### config.mk
export PLATFORM = asap7
export DESIGN_NAME = fifo_wput_arbiter_flat
export DESIGN_NICKNAME = d
export VERILOG_FILES = /design/src/rtl/fifo_arb_pkg.sv /design/src/rtl/fifo_wput_arbiter_if.sv /design/src/rtl/fifo_rr_pick.sv /design/src/rtl/fifo_wput_arbiter.sv /design/src/flat_wrapper.sv
export SDC_FILE = /design/constraint.sdc
export NUM_CORES = 1
export LEC_CHECK = 0
export BUFFER_PORTS_ARGS = -buffer_cell BUFx2_ASAP7_75t_R
export CORE_MARGIN = 1
export CORE_UTILIZATION = 40
export CORNER = BC
export CTS_CLUSTER_DIAMETER = 50
export CTS_CLUSTER_SIZE = 14
export DETAILED_ROUTE_END_ITERATION = 12
export PLACE_DENSITY = 0.78
export SYNTH_ARGS = -nofsm -noshare
export SYNTH_HDL_FRONTEND = slang
export SYNTH_SLANG_ARGS = --single-unit
### constraint.sdc
# times in ps, capacitances in fF
create_clock -name clk -period 530 [get_ports clk]
set_input_delay 53 -clock clk [delete_from_list [all_inputs] [get_ports clk]]
set_output_delay 53 -clock clk [all_outputs]
set_load 2 [all_outputs]
### src/rtl/fifo_arb_pkg.sv
// Shared types and width helpers for the FIFO write-port arbiter.
package fifo_arb_pkg;

    typedef enum logic [0:0] {
        IDLE = 1'b0,
        HOLD = 1'b1
    } arb_state_e;

    function automatic int id_width(input int nreq);
        return (nreq > 1) ? $clog2(nreq) : 1;
    endfunction

    function automatic int burst_width(input int burst_max);
        return $clog2(burst_max + 1);
    endfunction

endpackage

### src/rtl/fifo_wput_arbiter_if.sv
// Requester-side and FIFO-side signals of the write-port arbiter.
interface fifo_wput_arbiter_if #(
    parameter int DATA_SIZE = 8,
    parameter int NREQ      = 4
);
    import fifo_arb_pkg::*;

    localparam int ID_W = id_width(NREQ);

    logic [NREQ-1:0]           req;
    logic [NREQ*DATA_SIZE-1:0] req_data;
    logic [NREQ-1:0]           req_ack;
    logic [DATA_SIZE-1:0]      wdata;
    logic                      wput;
    logic                      wrdy;
    logic [ID_W-1:0]           grant_id;
    logic                      busy;

    // Environment side: requesters plus the FIFO's ready flag.
    modport master (
        output req, req_data, wrdy,
        input  req_ack, wdata, wput, grant_id, busy
    );

    // Arbiter side.
    modport slave (
        input  req, req_data, wrdy,
        output req_ack, wdata, wput, grant_id, busy
    );

endinterface

### src/rtl/fifo_rr_pick.sv
// Round-robin picker: first set request after last_id, last_id itself examined last.
module fifo_rr_pick
    import fifo_arb_pkg::*;
#(
    parameter int NREQ = 4,
    parameter int ID_W = id_width(NREQ)
) (
    input  logic [NREQ-1:0] req_i,
    input  logic [ID_W-1:0] last_id_i,
    output logic [ID_W-1:0] winner_o,
    output logic            found_o
);

    int idx;

    // NOTE: every combinational output gets a default first so no latch is inferred.
    always_comb begin
        found_o  = 1'b0;
        winner_o = '0;
        idx      = 0;
        for (int k = 1; k <= NREQ; k++) begin
            idx = int'(last_id_i) + k;
            if (idx >= NREQ) idx = idx - NREQ;
            if (!found_o && req_i[idx[ID_W-1:0]]) begin
                found_o  = 1'b1;
                winner_o = idx[ID_W-1:0];
            end
        end
    end

endmodule

### src/rtl/fifo_wput_arbiter.sv
// Round-robin, burst-limited scheduler sharing one FIFO write port among NREQ requesters.
module fifo_wput_arbiter
    import fifo_arb_pkg::*;
#(
    parameter int DATA_SIZE = 8,
    parameter int NREQ      = 4,
    parameter int BURST_MAX = 4
) (
    input  logic              clk,
    input  logic              rst,
    fifo_wput_arbiter_if.slave bus
);

    localparam int ID_W = id_width(NREQ);
    localparam int BW   = burst_width(BURST_MAX);

    localparam logic [0:0] ST_IDLE = 1'(IDLE);
    localparam logic [0:0] ST_HOLD = 1'(HOLD);

    logic [0:0]           state_q;
    logic [ID_W-1:0]      last_id_q;
    logic [BW-1:0]        burst_q;
    logic                 wput_q;
    logic                 busy_q;
    logic [NREQ-1:0]      ack_q;
    logic [DATA_SIZE-1:0] wdata_q;
    logic [ID_W-1:0]      grant_q;

    logic [ID_W-1:0]      rr_id;
    logic                 rr_found;
    logic                 cont;
    logic                 grant;
    logic [ID_W-1:0]      win_id;
    logic [BW-1:0]        burst_d;
    logic [DATA_SIZE-1:0] wdata_d;
    logic [NREQ-1:0]      ack_d;

    fifo_rr_pick #(
        .NREQ (NREQ),
        .ID_W (ID_W)
    ) u_pick (
        .req_i     (bus.req),
        .last_id_i (last_id_q),
        .winner_o  (rr_id),
        .found_o   (rr_found)
    );

    // A non-zero burst count means the previous grant went to last_id with no idle gap.
    always_comb begin
        cont  = bus.req[last_id_q] && (burst_q != '0) && (burst_q < BW'(BURST_MAX));
        grant = (state_q == ST_IDLE) && bus.wrdy && rr_found;
        win_id = cont ? last_id_q : rr_id;
        if (cont)
            burst_d = burst_q + 1'b1;
        else if ((rr_id == last_id_q) && (burst_q != '0))
            burst_d = burst_q;
        else
            burst_d = BW'(1);
        wdata_d = '0;
        ack_d   = '0;
        for (int i = 0; i < NREQ; i++) begin
            if (win_id == ID_W'(i)) begin
                wdata_d  = bus.req_data[i*DATA_SIZE +: DATA_SIZE];
                ack_d[i] = grant;
            end
        end
    end

    // NOTE: sequential state uses non-blocking assignments so all registers update together.
    always_ff @(posedge clk) begin
        if (rst) begin
            state_q   <= ST_IDLE;
            last_id_q <= ID_W'(NREQ - 1);
            burst_q   <= '0;
            wput_q    <= 1'b0;
            busy_q    <= 1'b0;
            ack_q     <= '0;
            wdata_q   <= '0;
            grant_q   <= '0;
        end else begin
            wput_q <= grant;
            ack_q  <= ack_d;
            busy_q <= (state_q == ST_HOLD);
            if (grant) begin
                wdata_q   <= wdata_d;
                grant_q   <= win_id;
                last_id_q <= win_id;
            end
            if (state_q == ST_IDLE)
                burst_q <= grant ? burst_d : '0;
            // HOLD always lasts one cycle, covering the FIFO's wrdy update after a put.
            state_q <= grant ? ST_HOLD : ST_IDLE;
        end
    end

    assign bus.wput     = wput_q;
    assign bus.req_ack  = ack_q;
    assign bus.wdata    = wdata_q;
    assign bus.grant_id = grant_q;
    assign bus.busy     = busy_q;

endmodule

### src/flat_wrapper.sv
// flat-port wrapper written by rule: the top's interface ports become plain ports
module fifo_wput_arbiter_flat import fifo_arb_pkg::*;
#(
    parameter int DATA_SIZE = 8,
    parameter int NREQ      = 4,
    parameter int BURST_MAX = 4
)
  (clk, rst, bus_req, bus_req_data, bus_wrdy, bus_req_ack, bus_wdata, bus_wput, bus_grant_id, bus_busy);
  fifo_wput_arbiter_if #(.DATA_SIZE(DATA_SIZE), .NREQ(NREQ)) bus_i ();
  input  logic clk;
  input  logic rst;
  input wire logic [$bits(bus_i.req)-1:0] bus_req;
  input wire logic [$bits(bus_i.req_data)-1:0] bus_req_data;
  input wire logic [$bits(bus_i.wrdy)-1:0] bus_wrdy;
  output wire logic [$bits(bus_i.req_ack)-1:0] bus_req_ack;
  output wire logic [$bits(bus_i.wdata)-1:0] bus_wdata;
  output wire logic [$bits(bus_i.wput)-1:0] bus_wput;
  output wire logic [$bits(bus_i.grant_id)-1:0] bus_grant_id;
  output wire logic [$bits(bus_i.busy)-1:0] bus_busy;
  assign bus_i.req = bus_req;
  assign bus_i.req_data = bus_req_data;
  assign bus_i.wrdy = bus_wrdy;
  assign bus_req_ack = bus_i.req_ack;
  assign bus_wdata = bus_i.wdata;
  assign bus_wput = bus_i.wput;
  assign bus_grant_id = bus_i.grant_id;
  assign bus_busy = bus_i.busy;
  fifo_wput_arbiter #(.DATA_SIZE(DATA_SIZE), .NREQ(NREQ), .BURST_MAX(BURST_MAX)) u_core (.clk(clk), .rst(rst), .bus(bus_i));
endmodule
* After elaboration in Yosys (flattened, before gate mapping)
Cells that the tools add are included.
** Cells by class
- Reductions and logical operators :: 18
- Muxes and demuxes :: 31
- Add/sub/neg operators :: 9
- Bitwise logic cells :: 5
- Order comparisons :: 10
- Equality and inequality tests :: 5
** Operators with widths (count)
- 8-bit 2-to-1 mux :: 4
- 2-bit 2-to-1 mux :: 9
- 2-bit by 3-bit less-than comparator with 1-bit output, second input constant :: 5
- 1-bit binary-select mux with 2-bit select :: 5
- 1-bit 2-to-1 mux :: 10
- 3-bit greater-or-equal comparator, second input constant :: 3
- 3-bit 2-to-1 mux :: 3
- 1-bit logical AND :: 8
- 2-bit OR reduction :: 4
- 2-bit by 1-bit subtractor with 2-bit output, second input constant :: 4
- 2-bit by 2-bit adder with 3-bit output, second input constant :: 2
- 1-bit inverter :: 5
- 2-bit by 3-bit adder with 4-bit output, second input constant :: 1
- 2-bit equality test, second input constant :: 2
- 4-bit by 3-bit greater-or-equal comparator with 1-bit output, second input constant :: 1
- 2-bit by 1-bit adder with 3-bit output, second input constant :: 1
- 3-bit by 1-bit adder with 3-bit output, second input constant :: 1
- 1-bit logical NOT :: 3
- 3-bit less-than comparator, second input constant :: 1
- 3-bit by 2-bit != test with 1-bit output, second input constant :: 1
- 3-bit nonzero test :: 1
- 2-bit by 1-bit equality test with 1-bit output, second input constant :: 1
- 2-bit equality test :: 1
- 2-bit logical NOT :: 1
- 2-bit AND reduction :: 1
** Word-level totals
- Bits of input ports :: 39
- Logic and storage cells :: 89
- Output and inout port bits :: 16
- Bits in registers :: 22

* Logic depth before layout (Yosys ltp)
Gate-level depths: netlist (run 1).
- Word-level depth :: 21
- Depth in mapped cells :: 9
- Mapped depth without buffers :: 7

* Modules after synthesis
Synthesis (run 1) repeated with hierarchy kept, for this count alone.
** Unflattened totals
- Cells, all modules :: 173
- Area, all modules :: 21.520 µm²
** Modules (own cells, without submodules)
- fifo_wput_arbiter :: times used 1, cells an instance 157, area an instance 20.222 µm², seq. area each 6.124 µm²
- fifo_rr_pick :: times used 1, cells an instance 16, area an instance 1.298 µm², seq. area each 0.000 µm²

* Worst setup path after synthesis (run 1)
Ideal clock, no wire load.
- Path type :: reg-to-reg
- From :: reg u_core.last_id_q[0]
- To :: reg u_core.wdata_q[2] (netlist: u_core.bus.wdata[2])
- Buffers on the path :: 0
- Path slack :: 307.5 ps
- Data required time :: 519.9 ps
- Period minus slack after synthesis :: 222.5 ps
- Setup time :: 10.1 ps
- Arrival time :: 212.4 ps
- Cell stages (with the launch flop) :: 8
- Cells stage by stage :: DFFHQNx1 -> INVx2 -> OA211x2 -> AO221x1 -> AO221x2 -> AO21x1 -> OR3x1 -> OA211x2
** Between the ends
- Cells in the longest elaborated chain, start to end :: 21
- Elaborated cells on any way between the ends :: 52
- Classes of those cells :: add/sub: 8; order compare: 4; eq/ne: 3; mux: 27; reduce/logical: 10
** Ends and longest elaborated chain
- start, declared :: RTL line fifo_wput_arbiter.sv:21 : logic [ID_W-1:0] last_id_q;
- start signal, assigned :: RTL line fifo_wput_arbiter.sv:73 : last_id_q <= ID_W'(NREQ - 1);
- start signal, assigned :: RTL line fifo_wput_arbiter.sv:87 : last_id_q <= win_id;
- 2-bit by 1-bit adder with 3-bit output :: RTL line fifo_rr_pick.sv:22 : idx = int'(last_id_i) + k;
- 3-bit greater-or-equal comparator or 2-bit by 1-bit subtractor with 2-bit output (tied branches) :: RTL line fifo_rr_pick.sv:23 : if (idx >= NREQ) idx = idx - NREQ;
- 2-bit 2-to-1 mux :: RTL line fifo_rr_pick.sv:23
- 1-bit binary-select mux with 2-bit select :: RTL line fifo_rr_pick.sv:24 : if (!found_o && req_i[idx[ID_W-1:0]]) begin
- 1-bit 2-to-1 mux (not written as such) :: RTL line fifo_rr_pick.sv:24
- 1-bit 2-to-1 mux :: RTL line fifo_rr_pick.sv:24
- 1-bit logical NOT :: RTL line fifo_rr_pick.sv:24
- 1-bit logical AND :: RTL line fifo_rr_pick.sv:24
- [2 not listed]
- 1-bit logical AND :: RTL line fifo_rr_pick.sv:24
- 1-bit 2-to-1 mux :: RTL line fifo_rr_pick.sv:24
- 1-bit logical NOT :: RTL line fifo_rr_pick.sv:24
- 1-bit logical AND :: RTL line fifo_rr_pick.sv:24
- 2-bit 2-to-1 mux :: RTL line fifo_rr_pick.sv:24
- 2-bit 2-to-1 mux :: RTL line fifo_wput_arbiter.sv:52 : win_id = cont ? last_id_q : rr_id;
- 2-bit logical NOT :: RTL line fifo_wput_arbiter.sv:62 : if (win_id == ID_W'(i)) begin
- 8-bit 2-to-1 mux (4 in series) :: RTL line fifo_wput_arbiter.sv:62
- end signal, assigned :: RTL line fifo_wput_arbiter.sv:85 : wdata_q <= wdata_d;
- end, declared :: RTL line fifo_wput_arbiter.sv:26 : logic [DATA_SIZE-1:0] wdata_q;
Several ways; a longest one is shown, not always the timed one. The select of a mux whose other input is x is not followed.
A chain may end at the register's enable or synchronous reset.

* Final worst setup path (run 1)
- From :: reg u_core.last_id_q[1]
- To :: reg u_core.wdata_q[2] (netlist: u_core.bus.wdata[2])
Same word-level chain as after synthesis.

==> impl_metrics.env, run 1 <==
export IMPL_status="finished, final reports clean"
export IMPL_dr_total_vias=1652
export IMPL_startpoint_type="flop"
export IMPL_yosysSeqAreaShare_pct=30.4
export IMPL_grt_pass1_wl_um=666
export IMPL_area_growth_pct=24.8
export IMPL_power_switching_w=0.0000536
export IMPL_rsz0062_at_grt="no"
export IMPL_period_minus_slack_ps=295
export IMPL_grt_overflow_total=0
export IMPL_drc=0
export IMPL_synth_compound_area_share_pct=35.1
export IMPL_p_leak_nw=15.0
export IMPL_htreeDepth=1
export IMPL_yosys_top_cells_area="DFFHQNx1 (30%), AND2x2 (10%), AO21x1 (8.7%)"
export IMPL_ff2ff_path_depth=7
export IMPL_place_area_um2=24.8
export IMPL_maxCapViolations=0
export IMPL_grt_pass1_vias=1606
export IMPL_m3_wirelength_um=182
export IMPL_synth_ff_type="DFFHQNx1"
export IMPL_route_m4_wl_um=53
export IMPL_required_ps=564
export IMPL_grt_total_usage_pct=6.39
export IMPL_initial_utilization_pct=42.5
export IMPL_crit_arrival_ps=330
export IMPL_dp_slack_ps=231
export IMPL_wl_m2_um=160
export IMPL_worstSkewPairLatency_ps=34
export IMPL_avgSynthCellArea_um2=0.118
export IMPL_slew_headroom_pct=50.2
export IMPL_netSwitchingFraction_pct=32.3
export IMPL_critPathKind="reg -> reg"
export IMPL_holdWs_ps=30.4
export IMPL_syn_nets=209
export IMPL_top_layer="M5"
export IMPL_ys_warn_count=1
export IMPL_hold_path_class="in -> reg"
export IMPL_synth_seq_cells=21
export IMPL_netlist_instances=170
export IMPL_layout_common_cells="BUFx2 (58), AND2x2 (23), INVx1 (22)"
export IMPL_fin_area_um2=25.1
export IMPL_hpwl_um=329
export IMPL_pwr_share_seq_pct=42.4
export IMPL_synth_xor_area_share_pct=0.797
export IMPL_critPathMaxFanout=20
export IMPL_gp_congestion=0.508
export IMPL_synthesis_area_um2=20.1
export IMPL_num_rows=25
export IMPL_ir_drop_v=0.00138
export IMPL_cts_tree="built"
export IMPL_min_from="rst"
export IMPL_core_um2=47.4
export IMPL_synth_simple_area_share_pct=24.8
export IMPL_ant_nets=0
export IMPL_drv_slew=0
export IMPL_rrSetupSlack_ps=235
export IMPL_die_area_um2=82.7
export IMPL_die_height_um=9.09
export IMPL_layout_drive_gt1_share_pct=53.4
export IMPL_cts_hold_buf=0
export IMPL_hold_end="u_core.bus.busy"
export IMPL_layout_commonest_cell="BUFx2"
export IMPL_worstMarginPinSlew_ps=159
export IMPL_max_freq_mhz=3390
export IMPL_synth_largest_area_cell="DFFHQNx1"
export IMPL_drtPass1Iterations=4
export IMPL_r2r_start="u_core.last_id_q[1]"
export IMPL_finalWorstSetupSlack_ps=235
export IMPL_final_hold_violation_count=0
export IMPL_wire_per_inst_um=1.55
export IMPL_routed_wirelength_um=420
export IMPL_synth_fa_ha_area_share_pct=0
export IMPL_yosysUniqueCellTypes=29
export IMPL_p_int_w=0.000112
export IMPL_cts_setup_buffers=0
export IMPL_setup_violations=0
export IMPL_async_flop_share_pct=0
export IMPL_n_fill_cell=265
export IMPL_clock_tree_buffer_depth=2
export IMPL_power_density_mw_per_mm2=6600
export IMPL_numCtsBuffers=3
export IMPL_clkPwrFrac_pct=16.8
export IMPL_io_pins=55
export IMPL_drt_iter0_markers=32
export IMPL_finClkSkew_ps=2.82
export IMPL_numPortBuffers=54
export IMPL_min_period_over_period_pct=55.7
export IMPL_grt_max_degree=21
export IMPL_pwr_share_comb_pct=40.9
export IMPL_path_clk_slew_ps=25
export IMPL_antenna_cells=0
export IMPL_final_nets=261
export IMPL_fin_setup_tns_ps=0
export IMPL_cts_sinks=21
export IMPL_yosysTopAreaCellShare_pct=30.4
export IMPL_endpoint_kind="flop"
export IMPL_ctsResizeCount=0
export IMPL_die_w_um=9.09
export IMPL_holdPathStages=2
export IMPL_synth_comb_area_leader="compound AO/OA/AOI/OAI gates"
export IMPL_via_per_inst=6.10
export IMPL_cts_root_buf="BUFx2"
export IMPL_reg2reg_to="u_core.bus.wdata[2]"
==> per-layer routing <==
metal,up-vias,track usage [%]
M6,0,0
M2,833,14.4
M1,697,-
M3,95,12.0
M4,27,2.12
M5,0,2.65
M7,-,0
==> synth_stat cells (all sizes together) (2+ instances only) <==
| library cell | count |
|---|---|
| OAI22 | 2 |
| AOI22 | 2 |
| DFFHQN | 21 |
| OA21 | 12 |
| BUF | 7 |
| AND2 | 23 |
| AOI21 | 2 |
| NAND2 | 6 |
| INV | 24 |
| OA211 | 12 |
| NOR2 | 4 |
| AO21 | 22 |
| OR2 | 4 |
| AO221 | 7 |
| OR3 | 8 |
| AND3 | 6 |
| OR4 | 3 |
==> sequential cells by signal, summed over array words and instances (netlist names) <==
name and flops:
u_core.burst_q 3, u_core.bus.busy 1, u_core.bus.grant_id 2, u_core.bus.req_ack 4
u_core.bus.wdata 8, u_core.bus.wput 1, u_core.last_id_q 2
==> how the worst max path moves through the flow <==
stage,from,endpoint,slack (ps),cells past startpoint
6_report,u_core.last_id_q[1],u_core.bus.wdata[2],235,7
5_1_grt,u_core.last_id_q[1],u_core.bus.wdata[2],224,7
4_1_cts,u_core.last_id_q[1],u_core.bus.wdata[2],235,7
3_5_place_dp,u_core.last_id_q[1],u_core.bus.wdata[6],231,7
3_3_place_gp,bus_req[1],u_core.bus.wdata[2],235,8
2_1_floorplan,u_core.last_id_q[0],u_core.bus.wdata[2],307,7
==> critical path, stage by stage (launching register included) <==
cell	delay [ps]
DFFHQNx1	63
AND2x2	27
AO21x2	23
AOI22x1	17
AOI211x1	76
AND2x2	39
OR3x1	20
OA211x2	26
==> through the flow <==
| stage | cells | utilization [%] | power, W |
|---|---|---|---|
| after global placement | 267 | 52.4 | 0.000140 |
| after global routing | 271 | 53.0 | 0.000172 |
| after floorplan | 170 | - | 0.000128 |
| after CTS | 271 | 53.0 | 0.000167 |
| final | 271 | 53.0 | 0.000166 |
| after detailed placement | 267 | 52.4 | 0.000140 |
==> cells by family (layout without fill, tap and decap cells) <==
| group | Yosys count | in the layout |
|---|---|---|
| buffers and inverters | 31 | 82 |
| DFF | 21 | 21 |
| xor gates and xnor gates | 1 | 1 |
| AOI/OAI and AO/OA | 62 | 62 |
| and+or+nand+nor | 55 | 55 |
==> cell type report <==
class	instances	area, µm²	area share (%)
clock buffers	4	0.292	1.16
well taps	50	1.46	5.80
inverters	24	1.11	4.41
repair buffers	54	3.94	15.7
flip-flops and latches	21	6.12	24.4
multi-input cells	118	12.2	48.6
==> power by group through the flow <==
stage	Combinational, W	Clock, W	Sequential (W)
after floorplan	0.0000565	0	0.0000716
after global placement	0.0000678	0	0.0000726
after detailed placement	0.0000678	0	0.0000726
after CTS	0.0000681	0.0000285	0.0000703
after global routing	0.0000709	0.0000302	0.0000706
final	0.0000678	0.0000278	0.0000703
No activity file was read; power rests on OpenSTA's default activity.
==> run 2, diff against run 1 <==
clock period = 287 ps   (was 530 ps; I/O delays follow)
==> run 2 against run 1 <==
Global-route usage rose by 0.24 points; largest cell class unchanged; fmax up 19%; register-to-register slack got worse by 200 ps; largest power group unchanged; via count up 4.2%; combinational power rose by 87%; hold slack worse by 25 ps; highest routed layer unchanged; die area unchanged; utilization rose by 0.18 points; clock skew fell by 0.37 ps; sequential cell count did not move; count of clock-buffer cells in the layout stayed put; setup slack lost 200 ps; critical endpoint is now u_core.bus.wdata[5].
==> impl_metrics.env, run 2 (synthesized netlist as in run 1, its figures left out) <==
export IMPL_status="finished, final reports clean"
export IMPL_cts_root_buf="BUFx2"
export IMPL_max_stage_delay_ps=62
export IMPL_startpoint_type="flop"
export IMPL_numCtsBuffers=3
export IMPL_worstMarginPinSlew_ps=82.8
export IMPL_via_per_inst=6.33
export IMPL_r2r_start="u_core.last_id_q[1]"
export IMPL_cts_setup_buffers=0
export IMPL_grt_pass1_wl_um=688
export IMPL_largest_reg_flops=8
export IMPL_place_area_um2=24.9
export IMPL_finClkSkew_ps=2.45
export IMPL_hpwl_um=338
export IMPL_cpMaxStageDelayCell="DFFHQNx1"
export IMPL_die_area_um2=82.7
export IMPL_cts_hold_buf=0
export IMPL_period_minus_slack_ps=248
export IMPL_slew_headroom_pct=74.1
export IMPL_drv_slew=0
export IMPL_cts_tree="built"
export IMPL_core_um2=47.4
export IMPL_gp_congestion=0.530
export IMPL_ant_nets=0
export IMPL_power_density_mw_per_mm2=12300
export IMPL_min_from="rst"
export IMPL_antenna_cells=0
export IMPL_setup_violations=0
export IMPL_routed_wirelength_um=433
export IMPL_crit_arrival_ps=283
export IMPL_reg2reg_to="u_core.bus.wdata[5]"
export IMPL_maxCapViolations=0
export IMPL_cts_sinks=21
export IMPL_fin_setup_tns_ps=0
export IMPL_num_rows=25
export IMPL_hold_end="u_core.bus.busy"
export IMPL_cp_cell_sequence="AND2x2 > AO21x2 > AOI22x1 > AOI211x1 > BUFx3 > AO21x1 > OA211x2"
export IMPL_holdPathStages=2
export IMPL_fin_area_um2=25.2
export IMPL_p_total_w=0.000309
export IMPL_layout_common_cells="BUFx2 (58), AND2x2 (23), INVx1 (22)"
export IMPL_die_w_um=9.09
export IMPL_final_hold_violation_count=0
export IMPL_grt_overflow_total=0
export IMPL_p_leak_nw=15.0
export IMPL_io_pins=55
export IMPL_ctsResizeCount=0
export IMPL_n_fill_cell=268
export IMPL_drc=0
export IMPL_worstSkewPairLatency_ps=34
export IMPL_rrSetupSlack_ps=39
export IMPL_critPathKind="reg -> reg"
export IMPL_htreeDepth=1
export IMPL_final_nets=262
export IMPL_max_freq_mhz=4030
export IMPL_drt_iter0_markers=53
export IMPL_rsz0062_at_grt="no"
export IMPL_drtPass1Iterations=4
export IMPL_layout_commonest_cell="BUFx2"
export IMPL_critPathMaxFanout=13
export IMPL_min_period_over_period_pct=86.5
export IMPL_path_clk_slew_ps=26
export IMPL_layout_drive_gt1_share_pct=53.6
export IMPL_initial_utilization_pct=42.5
export IMPL_dr_total_vias=1721
export IMPL_wire_per_inst_um=1.59
export IMPL_grt_max_degree=19
export IMPL_hold_path_class="in -> reg"
export IMPL_holdWs_ps=5.06
export IMPL_grt_total_usage_pct=6.63
export IMPL_numPortBuffers=54
export IMPL_endpoint_kind="flop"
export IMPL_clock_tree_buffer_depth=2
export IMPL_die_height_um=9.09
export IMPL_required_ps=322
export IMPL_grt_pass1_vias=1619
export IMPL_ff2ff_path_depth=7
export IMPL_ir_drop_v=0.00229
export IMPL_area_growth_pct=25.3
-- run 2: worst max-delay path by stage --
stage,startpoint,endpoint,cells after the start
after floorplan,u_core.last_id_q[0],u_core.bus.wdata[2],7
after CTS,u_core.last_id_q[1],u_core.bus.wdata[5],7
after detailed placement,u_core.last_id_q[1],u_core.bus.wdata[1],7
after global placement,u_core.last_id_q[1],u_core.bus.wdata[5],7
final,u_core.last_id_q[1],u_core.bus.wdata[5],7
after global routing,u_core.last_id_q[1],u_core.bus.wdata[5],7
-- run 2: area by class of cell --
type                    count  area, µm²  area share [%]
flip-flops and latches     21       6.12            24.3
clock buffers               4      0.292            1.16
repair buffers             55       4.02            16.0
inverters                  24       1.11            4.39
multi-input cells         118       12.2            48.4
well taps                  50       1.46            5.78
-- run 2: metal layers --
| layer | vias to the layer above | track usage, % | routed length (µm) | part of all wire (%) |
|---|---|---|---|---|
| M3 | 110 | 12.3 | 182 | 42 |
| M4 | 27 | 2.22 | 55 | 13 |
| M2 | 885 | 14.7 | 166 | 38 |
| M7 | - | 0 | 0 | 0 |
| M1 | 699 | - | - | - |
| M6 | 0 | 0 | 0 | 0 |
| M5 | 0 | 3.25 | 29 | 6.7 |
-- run 2: power by group --
part           leakage [nW]   total, W  switching, W  internal (W)
clock network         0.174  0.0000528     0.0000341     0.0000187
registers              3.35   0.000130    0.00000651      0.000123
logic                  11.5   0.000127     0.0000603     0.0000663
-- run 2: per-stage QoR --
stage | cells | setup slack [ps] | util [%]
after floorplan | 170 | 64.5 | -
after global placement | 268 | 39.1 | 52.6
after detailed placement | 268 | 36.3 | 52.6
after CTS | 272 | 40.8 | 53.2
after global routing | 272 | 31.9 | 53.2
final | 272 | 38.7 | 53.2
-- run 2: critical path, delay by kind of cell (launching register included) --
family                 cells  cell delay (ps)
AO/OA/AOI/OAI              5              123
buffers and inverters      1               33
flip-flops                 1               62
AND/OR/NAND/NOR            1               26
==> run 3, diff against run 2 <==
--- a/config.mk
+++ b/config.mk
@@ -14,2 +14,3 @@
 export DETAILED_ROUTE_END_ITERATION = 12
+export GPL_TIMING_DRIVEN = 0
 export PLACE_DENSITY = 0.78
==> constraint.sdc (replaced) <==
# times in ps, capacitances in fF
create_clock -name clk -period 287 [get_ports clk]
set_input_delay 86.1 -clock clk [delete_from_list [all_inputs] [get_ports clk]]
set_output_delay 86.1 -clock clk [all_outputs]
set_load 2 [all_outputs]
==> run 3 against run 2 <==
Utilization up 1.3 points; die area unchanged; combinational power up 6%; register-to-register slack better by 10 ps; via count down 0.81%; power up 2.2%.
==> impl_metrics.env, run 3 (synthesized netlist as in run 1, its figures left out) <==
export IMPL_clock_tree_buffer_depth=2
export IMPL_final_util_pct=54.5
export IMPL_p_leak_nw=15.5
export IMPL_cp_cell_sequence="BUFx2 > INVx1 > OA211x2 > AO221x1 > AO221x2 > AND2x2 > NAND2x2 > OA211x2"
export IMPL_wire_per_inst_um=1.55
export IMPL_ant_nets=0
export IMPL_final_hold_violation_count=0
export IMPL_area_growth_pct=28.2
export IMPL_gp_congestion=0.516
export IMPL_hpwl_um=348
export IMPL_power_density_mw_per_mm2=12200
export IMPL_fin_area_um2=25.8
export IMPL_grt_total_usage_pct=6.64
export IMPL_cpMaxStageDelayCell="AO221x2"
export IMPL_cts_hold_buf=0
export IMPL_numPortBuffers=54
export IMPL_finClkSkew_ps=2.69
export IMPL_cts_root_buf="BUFx2"
export IMPL_layout_common_cells="BUFx2 (61), AND2x2 (23), INVx1 (22)"
export IMPL_endpoint_kind="flop"
export IMPL_num_rows=25
export IMPL_drtPass1Iterations=4
export IMPL_max_freq_mhz=4160
export IMPL_layout_commonest_cell="BUFx2"
export IMPL_min_period_over_period_pct=83.7
export IMPL_die_w_um=9.09
export IMPL_startpoint_type="input pin"
export IMPL_grt_max_degree=12
export IMPL_period_minus_slack_ps=240
export IMPL_holdPathStages=1
export IMPL_place_area_um2=25.5
export IMPL_routed_wirelength_um=430
export IMPL_dr_total_vias=1707
export IMPL_critPathKind="in -> reg"
export IMPL_htreeDepth=1
export IMPL_required_ps=314
export IMPL_initial_utilization_pct=42.5
export IMPL_worstMarginPinSlew_ps=48.7
export IMPL_maxCapViolations=0
export IMPL_worstSkewPairLatency_ps=35
export IMPL_layout_drive_gt1_share_pct=54.8
export IMPL_path_clk_slew_ps=26
export IMPL_p_total_w=0.000316
export IMPL_critPathMaxFanout=10
export IMPL_largest_reg_flops=8
export IMPL_grt_pass1_vias=1622
export IMPL_drv_slew=0
export IMPL_via_per_inst=6.14
export IMPL_die_area_um2=82.7
export IMPL_setup_violations=0
export IMPL_grt_pass1_wl_um=693
export IMPL_crit_arrival_ps=267
export IMPL_slew_headroom_pct=84.8
export IMPL_drt_iter0_markers=48
export IMPL_hold_path_class="reg -> reg"
export IMPL_numCtsBuffers=3
export IMPL_ff2ff_path_depth=7
export IMPL_io_pins=55
export IMPL_core_um2=47.4
export IMPL_grt_overflow_total=0
export IMPL_cts_sinks=21
export IMPL_cts_setup_buffers=0
export IMPL_final_nets=268
export IMPL_cpMostUsedCell="OA211x2"
export IMPL_ctsResizeCount=0
export IMPL_max_stage_delay_ps=33
export IMPL_cts_tree="built"
export IMPL_drc=0
export IMPL_status="finished, final reports clean"
export IMPL_die_height_um=9.09
export IMPL_ir_drop_v=0.00209
export IMPL_fin_setup_tns_ps=0
export IMPL_rsz0062_at_grt="no"
export IMPL_antenna_cells=0
==> run 3: worst max-delay path: cells and delay by family <==
kind | cells | cell delay [ps]
AO/OA/AOI/OAI | 4 | 108
buffers and inverters | 2 | 30
AND/OR/NAND/NOR | 2 | 40
==> run 3: final cells by class <==
class,instances,area [µm²]
fill,280,21.6
inverter,24,1.11
sequential,21,6.12
clock buffer,4,0.292
timing repair buffer,54,3.94
tap,50,1.46
buffer,7,0.685
multi-input combinational,118,12.2
==> run 3: worst paths after layout <==
kind / from / end / slack [ps]
setup / recovery: bus_req[3] / u_core.bus.wdata[5] / 47
hold / removal: u_core.bus.wput / u_core.bus.busy / 46
setup reg to reg: u_core.last_id_q[0] / u_core.bus.wdata[0] / 49
hold reg to reg: u_core.bus.wput / u_core.bus.busy / 46
==> run 3: power by group <==
group | leakage [nW] | switching (W) | internal, W
registers | 3.35 | 0.00000513 | 0.000123
logic | 12.0 | 0.0000634 | 0.0000715
clock network | 0.174 | 0.0000340 | 0.0000187
total | 15.5 | 0.000102 | 0.000213
==> run 3: layer usage <==
metal / global-route usage (%) / vias to the layer above / wire length [µm]
M7: 0 / - / 0
M6: 0 / 0 / 0
M3: 12.7 / 120 / 183
M2: 15.0 / 845 / 171
M4: 1.86 / 31 / 49
M1: - / 711 / -
M5: 2.65 / 0 / 26
==> run 3: through the flow <==
stage	cells	hold slack [ps]	setup WS [ps]
2_1_floorplan	170	42.0	39.3
3_3_place_gp	274	45.2	6.60
3_5_place_dp	274	44.9	5.84
5_1_grt	278	49.0	42.0
6_report	278	46.4	46.9
4_1_cts	278	46.9	48.5
